==> src/rtl/matrix_cfg_pkg.sv <==
// matrix_cfg_pkg: shared constants and types for the switch-box configuration loader.
// Rev 1.0
`default_nettype none

package matrix_cfg_pkg;

    localparam logic [7:0] SYNC_WORD = 8'hA5;
    localparam int         N_TB      = 5;
    localparam int         N_LR      = 4;
    localparam int         W         = 6;
    localparam int         N_WORDS   = 18;
    localparam int         CKSUM_W   = 6;

    localparam logic [2:0] SIDE_NONE   = 3'd0;
    localparam logic [2:0] SIDE_TOP    = 3'd1;
    localparam logic [2:0] SIDE_RIGHT  = 3'd2;
    localparam logic [2:0] SIDE_BOTTOM = 3'd3;
    localparam logic [2:0] SIDE_LEFT   = 3'd4;

    localparam logic [2:0] MAX_TB_IDX = 3'(N_TB - 1);
    localparam logic [2:0] MAX_LR_IDX = 3'(N_LR - 1);

    localparam logic [1:0] ERR_NONE  = 2'b00;
    localparam logic [1:0] ERR_CKSUM = 2'b01;
    localparam logic [1:0] ERR_RANGE = 2'b10;
    localparam logic [1:0] ERR_BOTH  = 2'b11;

    typedef enum logic [1:0] {
        ST_HUNT   = 2'd0,
        ST_LOAD   = 2'd1,
        ST_CHECK  = 2'd2,
        ST_COMMIT = 2'd3
    } state_e;

endpackage

`default_nettype wire

==> src/rtl/cfg_word_check.sv <==
// cfg_word_check: flags a routing-select word whose pin index exceeds its side's pin count.
// Rev 1.0
`default_nettype none

module cfg_word_check
    import matrix_cfg_pkg::*;
(
    input  logic [W-1:0] word_i,
    output logic         illegal_o
);

    logic [2:0] side;
    logic [2:0] idx;

    assign side = word_i[2:0];
    assign idx  = word_i[W-1:3];

    // Codes outside 1..4 drive high-Z, so their index is irrelevant.
    always_comb begin
        illegal_o = 1'b0;
        case (side)
            SIDE_TOP, SIDE_BOTTOM: illegal_o = (idx > MAX_TB_IDX);
            SIDE_RIGHT, SIDE_LEFT: illegal_o = (idx > MAX_LR_IDX);
            default:               illegal_o = 1'b0;
        endcase
    end

endmodule

`default_nettype wire

==> src/rtl/matrix_cfg_loader.sv <==
// matrix_cfg_loader: framed bit-serial loader that validates and atomically commits 18 route selects.
// Rev 1.0
`default_nettype none

module matrix_cfg_loader
    import matrix_cfg_pkg::*;
(
    input  logic              clk,
    input  logic              rst,
    input  logic              cfg_bit_i,
    input  logic              cfg_valid_i,
    output logic              cfg_ready_o,
    output logic [N_TB*W-1:0] cfg_top_o,
    output logic [N_TB*W-1:0] cfg_bottom_o,
    output logic [N_LR*W-1:0] cfg_left_o,
    output logic [N_LR*W-1:0] cfg_right_o,
    output logic              cfg_busy_o,
    output logic              cfg_done_o,
    output logic              cfg_err_o,
    output logic [1:0]        err_code_o
);

    state_e       state_q;
    logic [7:0]   sync_q;
    logic [2:0]   bit_cnt_q;
    logic [4:0]   word_cnt_q;
    logic [W-1:0] word_q;
    logic [W-1:0] xor_q;
    logic         range_q;
    logic [W-1:0] shadow_q [N_WORDS];
    logic [W-1:0] active_q [N_WORDS];
    logic         done_q;
    logic         err_q;
    logic [1:0]   err_code_q;

    logic         accept;
    logic [7:0]   sync_d;
    logic [W-1:0] word_d;
    logic         word_illegal;

    assign cfg_ready_o = (state_q != ST_COMMIT);
    assign cfg_busy_o  = (state_q != ST_HUNT);
    assign accept      = cfg_valid_i && cfg_ready_o;
    assign sync_d      = {sync_q[6:0], cfg_bit_i};
    assign word_d      = {word_q[W-2:0], cfg_bit_i};

    cfg_word_check u_word_check (
        .word_i    (word_d),
        .illegal_o (word_illegal)
    );

    always_ff @(posedge clk or posedge rst) begin
        if (rst) begin
            state_q    <= ST_HUNT;
            sync_q     <= '0;
            bit_cnt_q  <= '0;
            word_cnt_q <= '0;
            word_q     <= '0;
            xor_q      <= '0;
            range_q    <= 1'b0;
            done_q     <= 1'b0;
            err_q      <= 1'b0;
            err_code_q <= ERR_NONE;
            for (int i = 0; i < N_WORDS; i++) begin
                shadow_q[i] <= '0;
                active_q[i] <= '0;
            end
        end else begin
            done_q <= 1'b0;
            err_q  <= 1'b0;
            case (state_q)
                ST_HUNT: begin
                    if (accept) begin
                        sync_q <= sync_d;
                        // Clearing the pattern keeps stale bits from forming a false match next hunt.
                        if (sync_d == SYNC_WORD) begin
                            state_q    <= ST_LOAD;
                            sync_q     <= '0;
                            bit_cnt_q  <= '0;
                            word_cnt_q <= '0;
                            xor_q      <= '0;
                            range_q    <= 1'b0;
                        end
                    end
                end
                ST_LOAD: begin
                    if (accept) begin
                        word_q <= word_d;
                        if (bit_cnt_q == 3'(W - 1)) begin
                            bit_cnt_q            <= '0;
                            shadow_q[word_cnt_q] <= word_d;
                            xor_q                <= xor_q ^ word_d;
                            range_q              <= range_q | word_illegal;
                            if (word_cnt_q == 5'(N_WORDS - 1)) begin
                                state_q <= ST_CHECK;
                            end else begin
                                word_cnt_q <= word_cnt_q + 5'd1;
                            end
                        end else begin
                            bit_cnt_q <= bit_cnt_q + 3'd1;
                        end
                    end
                end
                ST_CHECK: begin
                    if (accept) begin
                        word_q <= word_d;
                        if (bit_cnt_q == 3'(CKSUM_W - 1)) begin
                            bit_cnt_q <= '0;
                            state_q   <= ST_COMMIT;
                        end else begin
                            bit_cnt_q <= bit_cnt_q + 3'd1;
                        end
                    end
                end
                ST_COMMIT: begin
                    if ((word_q == xor_q) && !range_q) begin
                        for (int i = 0; i < N_WORDS; i++) begin
                            active_q[i] <= shadow_q[i];
                        end
                        done_q     <= 1'b1;
                        err_code_q <= ERR_NONE;
                    end else begin
                        err_q      <= 1'b1;
                        err_code_q <= {range_q, (word_q != xor_q)};
                    end
                    state_q <= ST_HUNT;
                end
                default: state_q <= ST_HUNT;
            endcase
        end
    end

    assign cfg_done_o = done_q;
    assign cfg_err_o  = err_q;
    assign err_code_o = err_code_q;

    for (genvar i = 0; i < N_TB; i++) begin : g_tb_out
        assign cfg_top_o[i*W +: W]    = active_q[i];
        assign cfg_bottom_o[i*W +: W] = active_q[N_TB + i];
    end

    for (genvar i = 0; i < N_LR; i++) begin : g_lr_out
        assign cfg_left_o[i*W +: W]  = active_q[2*N_TB + i];
        assign cfg_right_o[i*W +: W] = active_q[2*N_TB + N_LR + i];
    end

endmodule

`default_nettype wire
==> config.mk <==
export PLATFORM = asap7
export DESIGN_NAME = matrix_cfg_loader
export DESIGN_NICKNAME = d
export VERILOG_FILES = /design/src/rtl/matrix_cfg_pkg.sv /design/src/rtl/cfg_word_check.sv /design/src/rtl/matrix_cfg_loader.sv
export SDC_FILE = /design/constraint.sdc
export NUM_CORES = 1
export LEC_CHECK = 0
export ABC_CLOCK_PERIOD_IN_PS = 3810
export BUFFER_PORTS_ARGS = -buffer_cell BUFx2_ASAP7_75t_R
export CELL_PAD_IN_SITES_DETAIL_PLACEMENT = 1
export CELL_PAD_IN_SITES_GLOBAL_PLACEMENT = 1
export CORE_ASPECT_RATIO = 1.75
export CORE_MARGIN = 3
export CORE_UTILIZATION = 53
export CORNER = WC
export CTS_CLUSTER_DIAMETER = 25
export DETAILED_ROUTE_END_ITERATION = 8
export HOLD_SLACK_MARGIN = 12.0
export PLACE_DENSITY = 0.86
export SYNTH_ARGS = -nofsm -noshare
export SYNTH_HDL_FRONTEND = slang
export SYNTH_SLANG_ARGS = --single-unit
==> constraint.sdc <==
# times in ps, capacitances in fF
create_clock -name clk -period 3810 [get_ports clk]
set_input_delay 381 -clock clk [delete_from_list [all_inputs] [get_ports clk]]
set_output_delay 381 -clock clk [all_outputs]
set_load 10 [all_outputs]
After elaboration in Yosys (flattened, before gate mapping)
Index checks and enable logic that the tools add are counted.
{"block": "totals", "ff_bits": 250, "elab_cells": 135, "input_bits": 4, "out_inout_bits": 114}
{"block": "op_classes", "n_addsub": 2, "n_reduce_logical": 19, "order_cmp": 4, "n_eq_ne": 22, "muxes": 39, "bitwise_logic": 3}
{"cell": "bitwise mux 108 bit", "n": 1}
{"cell": "demux 6 bit (select 5 bit)", "n": 1}
{"cell": "two-way mux 6 bit", "n": 5}
{"cell": "two-way mux 5 bit", "n": 5}
{"cell": "!= test 2 bit (second input constant)", "n": 9}
{"cell": "two-way mux 2 bit", "n": 8}
{"cell": "two-way mux 3 bit", "n": 4}
{"cell": "one-hot mux 6 bit (2 select lines)", "n": 1}
{"cell": "one-hot mux 5 bit (2 select lines)", "n": 1}
{"cell": "== test 8 bit (second input constant)", "n": 1}
{"cell": "two-way mux 1 bit", "n": 8}
{"cell": "one-hot mux 2 bit (4 select lines)", "n": 1}
{"cell": "two-way mux 7 bit", "n": 1}
{"cell": "AND reduction 7 bit", "n": 1}
{"cell": "== test 3 x 2 -> 1 bit (second input constant)", "n": 2}
{"cell": "== test 3 bit (second input constant)", "n": 2}
{"cell": "== test 6 bit", "n": 1}
{"cell": ">= comparator 6 bit (second input constant)", "n": 1}
{"cell": "less-than comparator 6 x 1 -> 1 bit (second input constant)", "n": 1}
{"cell": "!= test 6 bit", "n": 1}
{"cell": "inverter 5 -> 6 bit", "n": 1}
{"cell": "one-hot mux 3 bit (2 select lines)", "n": 1}
{"cell": "AND reduction 2 bit", "n": 3}
{"cell": "AND reduction 6 bit", "n": 1}
{"cell": "other kinds (20)", "n": 28}

Depth between registers and ports, before layout
Gate-level depths: netlist of run 1.
{"block": "logic_depth", "ltp_word": 7, "depth_mapped": 9, "mapped_depth_nobuf": 5}

Cells and area by module
Synthesis of run 1 repeated with hierarchy kept, for this count alone.
{"block": "hier_totals", "cells_unflattened": 1039, "hier_area_um2": 165.833}
{"mod": "matrix_cfg_loader", "cells_each": 1034, "n_inst": 1, "area_per_inst_um2": 165.323}
{"mod": "cfg_word_check", "cells_each": 5, "n_inst": 1, "area_per_inst_um2": 0.510}

Worst setup path before layout of run 1
No wires, ideal clock.
{"block": "synth_timing", "path_kind": "input-to-reg", "start": "input cfg_valid_i", "end": "register shadow_q[19] (netlist bit)", "required_time_ps": 3775.9, "setup_time_ps": 34.1, "t_arrival_ps": 709.5, "path_stages": 8, "setup_slack_ps": 3066.4, "path_cell_list": "BUFx3 AND2x2 NAND2x1 BUFx2 OR5x1 BUFx3 NAND2x1 OA21x2"}
{"block": "synth_between", "elab_chain_len": 2}
{"element": "from (decl)", "line_no": "matrix_cfg_loader.sv:11", "text": "input logic cfg_valid_i,"}
{"element": "logical AND 1 bit", "line_no": "matrix_cfg_loader.sv:43", "text": "assign accept = cfg_valid_i && cfg_ready_o;"}
{"element": "AND reduction 3 bit (no source line)"}
{"element": "to (signal, indexed assignment)", "line_no": "matrix_cfg_loader.sv:91", "text": "shadow_q[word_cnt_q] <= word_d;"}
{"element": "to (decl)", "line_no": "matrix_cfg_loader.sv:30", "text": "logic [W-1:0] shadow_q [N_WORDS];"}
No other way between the ends.
A chain may end at the register's enable or synchronous reset.

==> results of run 1 <==
-- state kept, by name (all words and copies together), names as in the netlist, 3 cells and up --
signal and count:
shadow_q 108, cfg_bottom_o 30, cfg_top_o 30, cfg_left_o 24, cfg_right_o 24, sync_q 7, word_q 6, xor_q 6
word_cnt_q 5, bit_cnt_q 3
-- how the worst max path moves through the flow --
stage               from              end  cells past startpoint
floorplan            rst     bit_cnt_q[0]                      1
global placement     rst    cfg_top_o[10]                      5
CTS                  rst  cfg_bottom_o[7]                      5
global route         rst     cfg_top_o[7]                      5
finish               rst     cfg_top_o[7]                      5
detailed placement   rst  cfg_bottom_o[7]                      5
-- report_power, final --
part           internal, W  leakage, nW  switching, W
combinational   0.00000692         1380     0.0000143
clock            0.0000214          111     0.0000204
sequential       0.0000489          601    0.00000400
-- placed cells by master (no fill, tap or decap), types with 4 or more instances in the layout --
cell,count
AOI21x1,101
AO21x1,11
NAND2x1,126
INVx1,150
BUFx5,4
OAI22x1,5
AO221x1,8
BUFx2,123
AND2x2,15
BUFx8,4
OA21x2,224
OR5x1,9
TIEHIx1,250
AND3x1,19
NOR2x1,6
DFFASRHQNx1,250
OR3x1,23
OR4x1,10
BUFx16f,12
-- worst reg2reg max path, stage delays in order (launching register included) --
cell	delay, ps
DFFASRHQNx1	140
INVx2	91
AO22x1	73
OR4x1	79
BUFx5	79
BUFx2	127
OA21x2	90
AOI21x1	20
-- logic make-up after synthesis --
logic type / count (synthesis) / share of synthesized area (%)
simple gates: 219 / 11.9
xor+xnor: 3 / 0.288
other cells: 1 / 0.0262
buf+inv: 232 / 7.90
flops: 250 / 56.8
compound gates: 358 / 23.1
-- routing by layer --
layer	global-route usage (%)	vias to the layer above	routed length, um
M7	0	-	0
M6	0	0	0
M5	1.39	0	82
M4	2.19	72	348
M3	16.3	576	1910
M2	15.8	6075	1270
M1	-	3830	-
-- Yosys cell counts (5+ instances only) --
library cell,count
OR5x1,9
AO221x1,8
AOI21x1,101
OAI22x1,5
AND3x1,19
AND2x2,15
NAND2x1,126
NOR2x1,6
BUFx2,51
AO21x1,11
OR4x1,10
INVx1,151
BUFx3,21
OA21x2,224
BUFx6f,5
DFFASRHQNx1,250
OR3x1,23
-- metrics by stage --
stage | util [%] | total power [W] | setup WS, ps
6_report | 61.8 | 0.000118 | 2995
3_3_place_gp | 60.1 | 0.0000766 | 2852
3_5_place_dp | 60.1 | 0.0000771 | 2846
2_1_floorplan | - | 0.0000754 | 2215
5_1_grt | 61.8 | 0.000122 | 2951
4_1_cts | 61.8 | 0.000119 | 2967
-- final cells by class --
| cell class | instances | area (um2) |
|---|---|---|
| clock buffer | 19 | 4.90 |
| clock inverter | 2 | 0.525 |
| fill | 2217 | 118 |
| inverter | 154 | 6.82 |
| multi-input combinational | 580 | 58.9 |
| sequential | 250 | 94.8 |
| tap | 172 | 5.02 |
| tie | 250 | 10.9 |
| timing repair buffer | 127 | 9.52 |
==> results.tsv, run 1 <==
stage	metric	value	unit
die	row_count	86	
status	outcome	completed	
cts	postCtsHoldBufs	0	
pwr	p_per_area	617	mW/mm2
worst_setup_path	reg2reg_depth	7	
worst_setup_path	r2r_end	cfg_right_o[17]	
cts	h-tree-depth	1	
worst_setup_path	worstReg2RegStart	word_q[3]	
cells_and_area	stdcell_area	191	um2
die	die_x	19.4	um
drt	first_pass_iters	4	
worst_setup_path	cp_top_family	buffers and inverters	
min_path	min_path_cells	1	
worst_setup_path	worstPathRequired	3950	ps
min_path	min_path_type	register to register	
synth	syn_area	167	um2
die	io_pins	118	
sta	tns	0	ps
drt	drc	0	
sta	tightestPinTransition	315	ps
job	maxCapViolCount	0	
placement	placed_area	186	um2
pwr	p_leak	2100	nW
drt	drtIter0Drc	232	
sta	clock_skew	12.1	ps
synth	synth_cells	1063	
synth	synth_area_leaders	DFFASRHQNx1, OA21x2, AOI21x1	
synth	ys_ff_latch	250	
sta	maxSlewViolCount	0	
worst_setup_path	path_class	input pin to asynchronous set/reset pin	
cts	clock_latency	119	ps
synth	yosysSeqAreaShare	56.8	%
die	dieArea	572	um2
worst_setup_path	r2r_slack	3074	ps
drt	drt_wl_total	3.60	mm
synth	async_reset_ff_share	100	%
cts	cts_buffers	14	
die	coreArea	310	um2
synth	yosysTopAreaCell	DFFASRHQNx1	
worst_setup_path	path_max_fanout	84	
placement	placed_cells	1533	
worst_setup_path	crit_top_cell	BUFx5	
cells_and_area	diodes	0	
global_route	grt_pass1_wl	5.60	mm
worst_setup_path	path_cells	BUFx2 > INVx4 > BUFx5 > BUFx5 > BUFx3	
min_path	worstHoldStart	shadow_q[7]	
cts	cts_resized	0	
cts	cts_tree	done	
drt	vias_per_cell	6.79	
worst_setup_path	cp.arrival	955	ps
worst_setup_path	path_buf_inv	5	
pwr	ir_worst_vdd	0.000379	V
sta	whs	77.6	ps
worst_setup_path	slowest_delay	146	ps
min_path	min_to	cfg_right_o[13]	
worst_setup_path	critPathLaunchType	input pin	
cts	cts_setup_buffers	0	
cells_and_area	nNetsFinal	1381	
placement	gp_congestion	0.555	
placement	hpwl	2.47	mm
global_route	grt_pass1_vias	9930	
worst_setup_path	slowest_stage	BUFx3	
cts	clk_pin_slew	28	ps
cells_and_area	area_growth	14.7	%
placement	io_buffer_count	117	
sta	grt_setup_unrepaired	no	
drt	vias	10600	
sta	final_min_period_over_clock_period	21.4	%
worst_setup_path	end_kind	asynchronous set/reset pin	
die	initial_utilization	53.9	%
synth	synthDistinctLibCells	32	
cts	clockRootBuffer	BUFx8	
synth	syn_area_per_cell	0.157	um2
synth	synth_ff_type	DFFASRHQNx1	
sta	setup_viol	0	
sta	hold_viol	0	
synth	synth.top_cell.area_share	56.8	%
drt	drtAntennaViolNets	0	
cts	cts_sinks	250	
synth	ys_warn_count	1	
sta	min_period	815	ps
die	die-height	29.5	um
drt	wire_per_inst	2.32	um
global_route	grt_max_degree	111	
cells_and_area	layout-drive-gt1-share	28.9	%
sta	worst_slew_margin_rel	1.42	%
global_route	grtUsageTotal	7.41	%
cells_and_area	stdcell_count	1554	
global_route	overflow	0	
sta	fmax	1230	MHz
cts	clockBufferDepth	3	
Power figures use the tool's default switching activity.
==> run 2, diff against run 1 <==
--- a/config.mk
+++ b/config.mk
@@ -5,18 +5,19 @@
 export SDC_FILE = /design/constraint.sdc
 export NUM_CORES = 1
 export LEC_CHECK = 0
-export ABC_CLOCK_PERIOD_IN_PS = 3810
+export ABC_AREA = 1
+export ABC_CLOCK_PERIOD_IN_PS = 819
 export BUFFER_PORTS_ARGS = -buffer_cell BUFx2_ASAP7_75t_R
 export CELL_PAD_IN_SITES_DETAIL_PLACEMENT = 1
 export CELL_PAD_IN_SITES_GLOBAL_PLACEMENT = 1
 export CORE_ASPECT_RATIO = 1.75
 export CORE_MARGIN = 3
-export CORE_UTILIZATION = 53
+export CORE_UTILIZATION = 50
 export CORNER = WC
 export CTS_CLUSTER_DIAMETER = 25
 export DETAILED_ROUTE_END_ITERATION = 8
 export HOLD_SLACK_MARGIN = 12.0
-export PLACE_DENSITY = 0.86
+export PLACE_DENSITY = 0.81
 export SYNTH_ARGS = -nofsm -noshare
 export SYNTH_HDL_FRONTEND = slang
 export SYNTH_SLANG_ARGS = --single-unit
==> constraint.sdc (replaced) <==
# times in ps, capacitances in fF
create_clock -name clk -period 819 [get_ports clk]
set_input_delay 81.9 -clock clk [delete_from_list [all_inputs] [get_ports clk]]
set_output_delay 81.9 -clock clk [all_outputs]
set_load 10 [all_outputs]
==> results.tsv, run 2 <==
stage	metric	value	unit	change
cells_and_area	final-seq-area	94.8	um2	unchanged
worst_setup_path	path_class	register to register		
die	row_count	93		+8.1%
cts	cts_buffers	14		unchanged
cts	clock_latency	119	ps	about the same
cells_and_area	layout_commonest_cell	OAI21x1		
worst_setup_path	cp_top_family	flip-flops		
synth	synthDistinctLibCells	27		-16%
global_route	grt_max_degree	76		-32%
worst_setup_path	end_kind	register		
die	dieArea	646	um2	+13%
sta	grt_setup_unrepaired	no		
cells_and_area	largest_reg_flops	108		unchanged
sta	tns	0	ps	unchanged
synth	synth_area_leaders	DFFASRHQNx1, OAI21x1, NAND3x1		
sta	maxSlewViolCount	0		unchanged
drt	drtIter0Drc	236		+1.7%
drt	vias_per_cell	6.72		-0.99%
placement	hpwl	2.76	mm	+12%
cts	clockRootBuffer	BUFx8		
die	coreArea	363	um2	+17%
synth	yosys-top-cells-count	OAI21x1, DFFASRHQNx1, INVx1, NAND2x1, AO21x1		
sta	min_period	568	ps	
drt	drtAntennaViolNets	0		unchanged
synth	synth.most_common_cell	OAI21x1		
placement	gp_congestion	0.544		-2.0%
worst_setup_path	slowest_delay	153	ps	+8 ps
placement	io_buffer_count	117		unchanged
die	io_pins	118		unchanged
pwr	p_leak	1930	nW	-7.8%
cts	cts_sinks	250		unchanged
global_route	grt_pass1_vias	10900		+9.7%
cells_and_area	area_growth	14.1	%	
drt	drt_wl_total	3.90	mm	+8.3%
cts	cts_tree	done		
worst_setup_path	slowest_stage	DFFASRHQNx1		
cts	cts_setup_buffers	0		unchanged
cells_and_area	stdcell_count	1698		+9.3%
min_path	min_path_type	input pin to register		
cells_and_area	diodes	0		unchanged
synth	yosysSeqAreaShare	51.2	%	-5.5 points
die	initial_utilization	50.9	%	-3.0 points
worst_setup_path	path_max_fanout	40		-52%
worst_setup_path	path_buf_inv	1		-4
worst_setup_path	critPathLaunchType	register		
cells_and_area	final_cell_mix	OAI21x1, DFFASRHQNx1, TIEHIx1		
synth	syn_area	185	um2	+11%
die	die_x	20.5	um	+5.8%
synth	yosysTopAreaCell	DFFASRHQNx1		
sta	clock_skew	11.1	ps	-0.939 ps
sta	final_min_period_over_clock_period	69.4	%	
cells_and_area	fillCellCount	2501		+13%
synth	synth_ff_type	DFFASRHQNx1		
die	die-height	31.4	um	+6.7%
placement	placed_cells	1674		+9.2%
synth	syn_area_per_cell	0.156	um2	-0.51%
synth	ys_ff_latch	250		unchanged
sta	setup_viol	0		unchanged
sta	tightestPinTransition	302	ps	-13.5 ps
sta	whs	22.9	ps	-54.7 ps
sta	worst_slew_margin_rel	5.62	%	+4.2 points
synth	async_reset_ff_share	100	%	unchanged
synth	synth_cells	1184		+11%
drt	drc	0		unchanged
cells_and_area	regMostFlops	shadow_q		
worst_setup_path	cp.arrival	670	ps	-285 ps
cells_and_area	multiInputGateArea	75.6	um2	+28%
worst_setup_path	path_cells	XOR2x2 > NOR2x1 > AND2x2 > NAND3x2 > BUFx5 > OAI21x1		
drt	wire_per_inst	2.30	um	-0.91%
synth	ys_warn_count	1		unchanged
sta	fmax	1760	MHz	
cts	clockBufferDepth	3		unchanged
sta	hold_viol	0		unchanged
synth	synth.top_cell.area_share	51.2	%	-5.5 points
cells_and_area	layout-drive-gt1-share	14.8	%	-14 points
worst_setup_path	worstPathRequired	921	ps	-3029 ps
cells_and_area	nNetsFinal	1509		+9.3%
drt	first_pass_iters	3		-1
cts	clk_pin_slew	26	ps	-2 ps
job	maxCapViolCount	0		unchanged
pwr	ir_worst_vdd	0.00269	V	+610%
status	outcome	completed		
global_route	grt_pass1_wl	6.16	mm	+10%
drt	vias	11400		+8.2%
pwr	p_per_area	5470	mW/mm2	+790%
global_route	overflow	0		unchanged
cts	h-tree-depth	1		unchanged
global_route	grtUsageTotal	7.18	%	-0.23 points
[run 2: cell count changes in the layout (fill, tap and decap cells not counted), moves of 10 or more]
cell / previous run / this run
NAND2x1: 126 / 116
OR3x1: 23 / 3
NOR2x1: 6 / 29
OA21x2: 224 / 14
AO21x1: 11 / 83
AOI21x1: 101 / 6
OAI21x1: 2 / 300
NAND3x1: 1 / 74
INVx1: 150 / 164
XOR2x2: 2 / 12
OR4x1: 10 / 0
[run 2: layer usage]
layer	routed length [um]	vias up	track usage (%)
M3	2140	474	16.3
M7	0	-	0
M4	312	65	1.82
M2	1380	6697	15.2
M1	-	4181	-
M5	70	0	1.12
M6	0	0	0
[run 2: area by class of cell]
class | count | share of cell area [%]
Timing Repair Buffer | 138 | 5.02
Tap cell | 186 | 2.57
Multi-Input combinational cell | 673 | 35.8
Tie cell | 250 | 5.18
Inverter | 178 | 3.85
Clock buffer | 20 | 2.42
Sequential cell | 250 | 44.9
Clock inverter | 3 | 0.249
[run 2: stage by stage]
step / utilization (%) / power (W) / instance area, um2 / setup slack [ps]
finish: 58.1 / 0.00115 / 211 / 251
CTS: 58.1 / 0.00117 / 211 / 246
floorplan: - / 0.000885 / 196 / 144
global route: 58.1 / 0.00120 / 211 / 233
detailed placement: 56.5 / 0.000971 / 205 / 254
global placement: 56.5 / 0.000964 / 205 / 261
[run 2: final timing paths]
kind,start,endpoint,slack [ps],cells past startpoint
hold reg to reg,shadow_q[106],cfg_top_o[4],74,1
setup reg to reg,word_q[0],cfg_left_o[13],251,6
setup / recovery,word_q[0],cfg_left_o[13],251,6
min in group asynchronous,rst,cfg_bottom_o[26],23,3
max in group asynchronous,rst,cfg_right_o[2],565,4
hold / removal,cfg_valid_i,sync_q[1],23,3
[run 2: logic make-up after synthesis]
| group | Yosys count | share of synthesized area, % |
|---|---|---|
| AND/OR/NAND/NOR | 257 | 15.7 |
| other | 1 | 0.0236 |
| XOR/XNOR | 13 | 1.13 |
| buffers and inverters | 260 | 7.90 |
| flip-flops | 250 | 51.2 |
| AO/OA/AOI/OAI | 403 | 24.0 |
[run 2: power by group]
part | total (W) | switching, W | internal [W]
Clock | 0.000199 | 0.0000954 | 0.000103
Combinational | 0.000582 | 0.000444 | 0.000137
Sequential | 0.000374 | 0.0000420 | 0.000332
[run 2: timing repair]
action	4_1_cts	5_1_grt
hold buffers	1	0
hold endpoints to repair	52	0
resized for setup	0	0
[run 2: worst min-delay path, stage by stage]
cell and delay [ps]:
BUFx2 33, AO21x1 36, OAI21x1 12
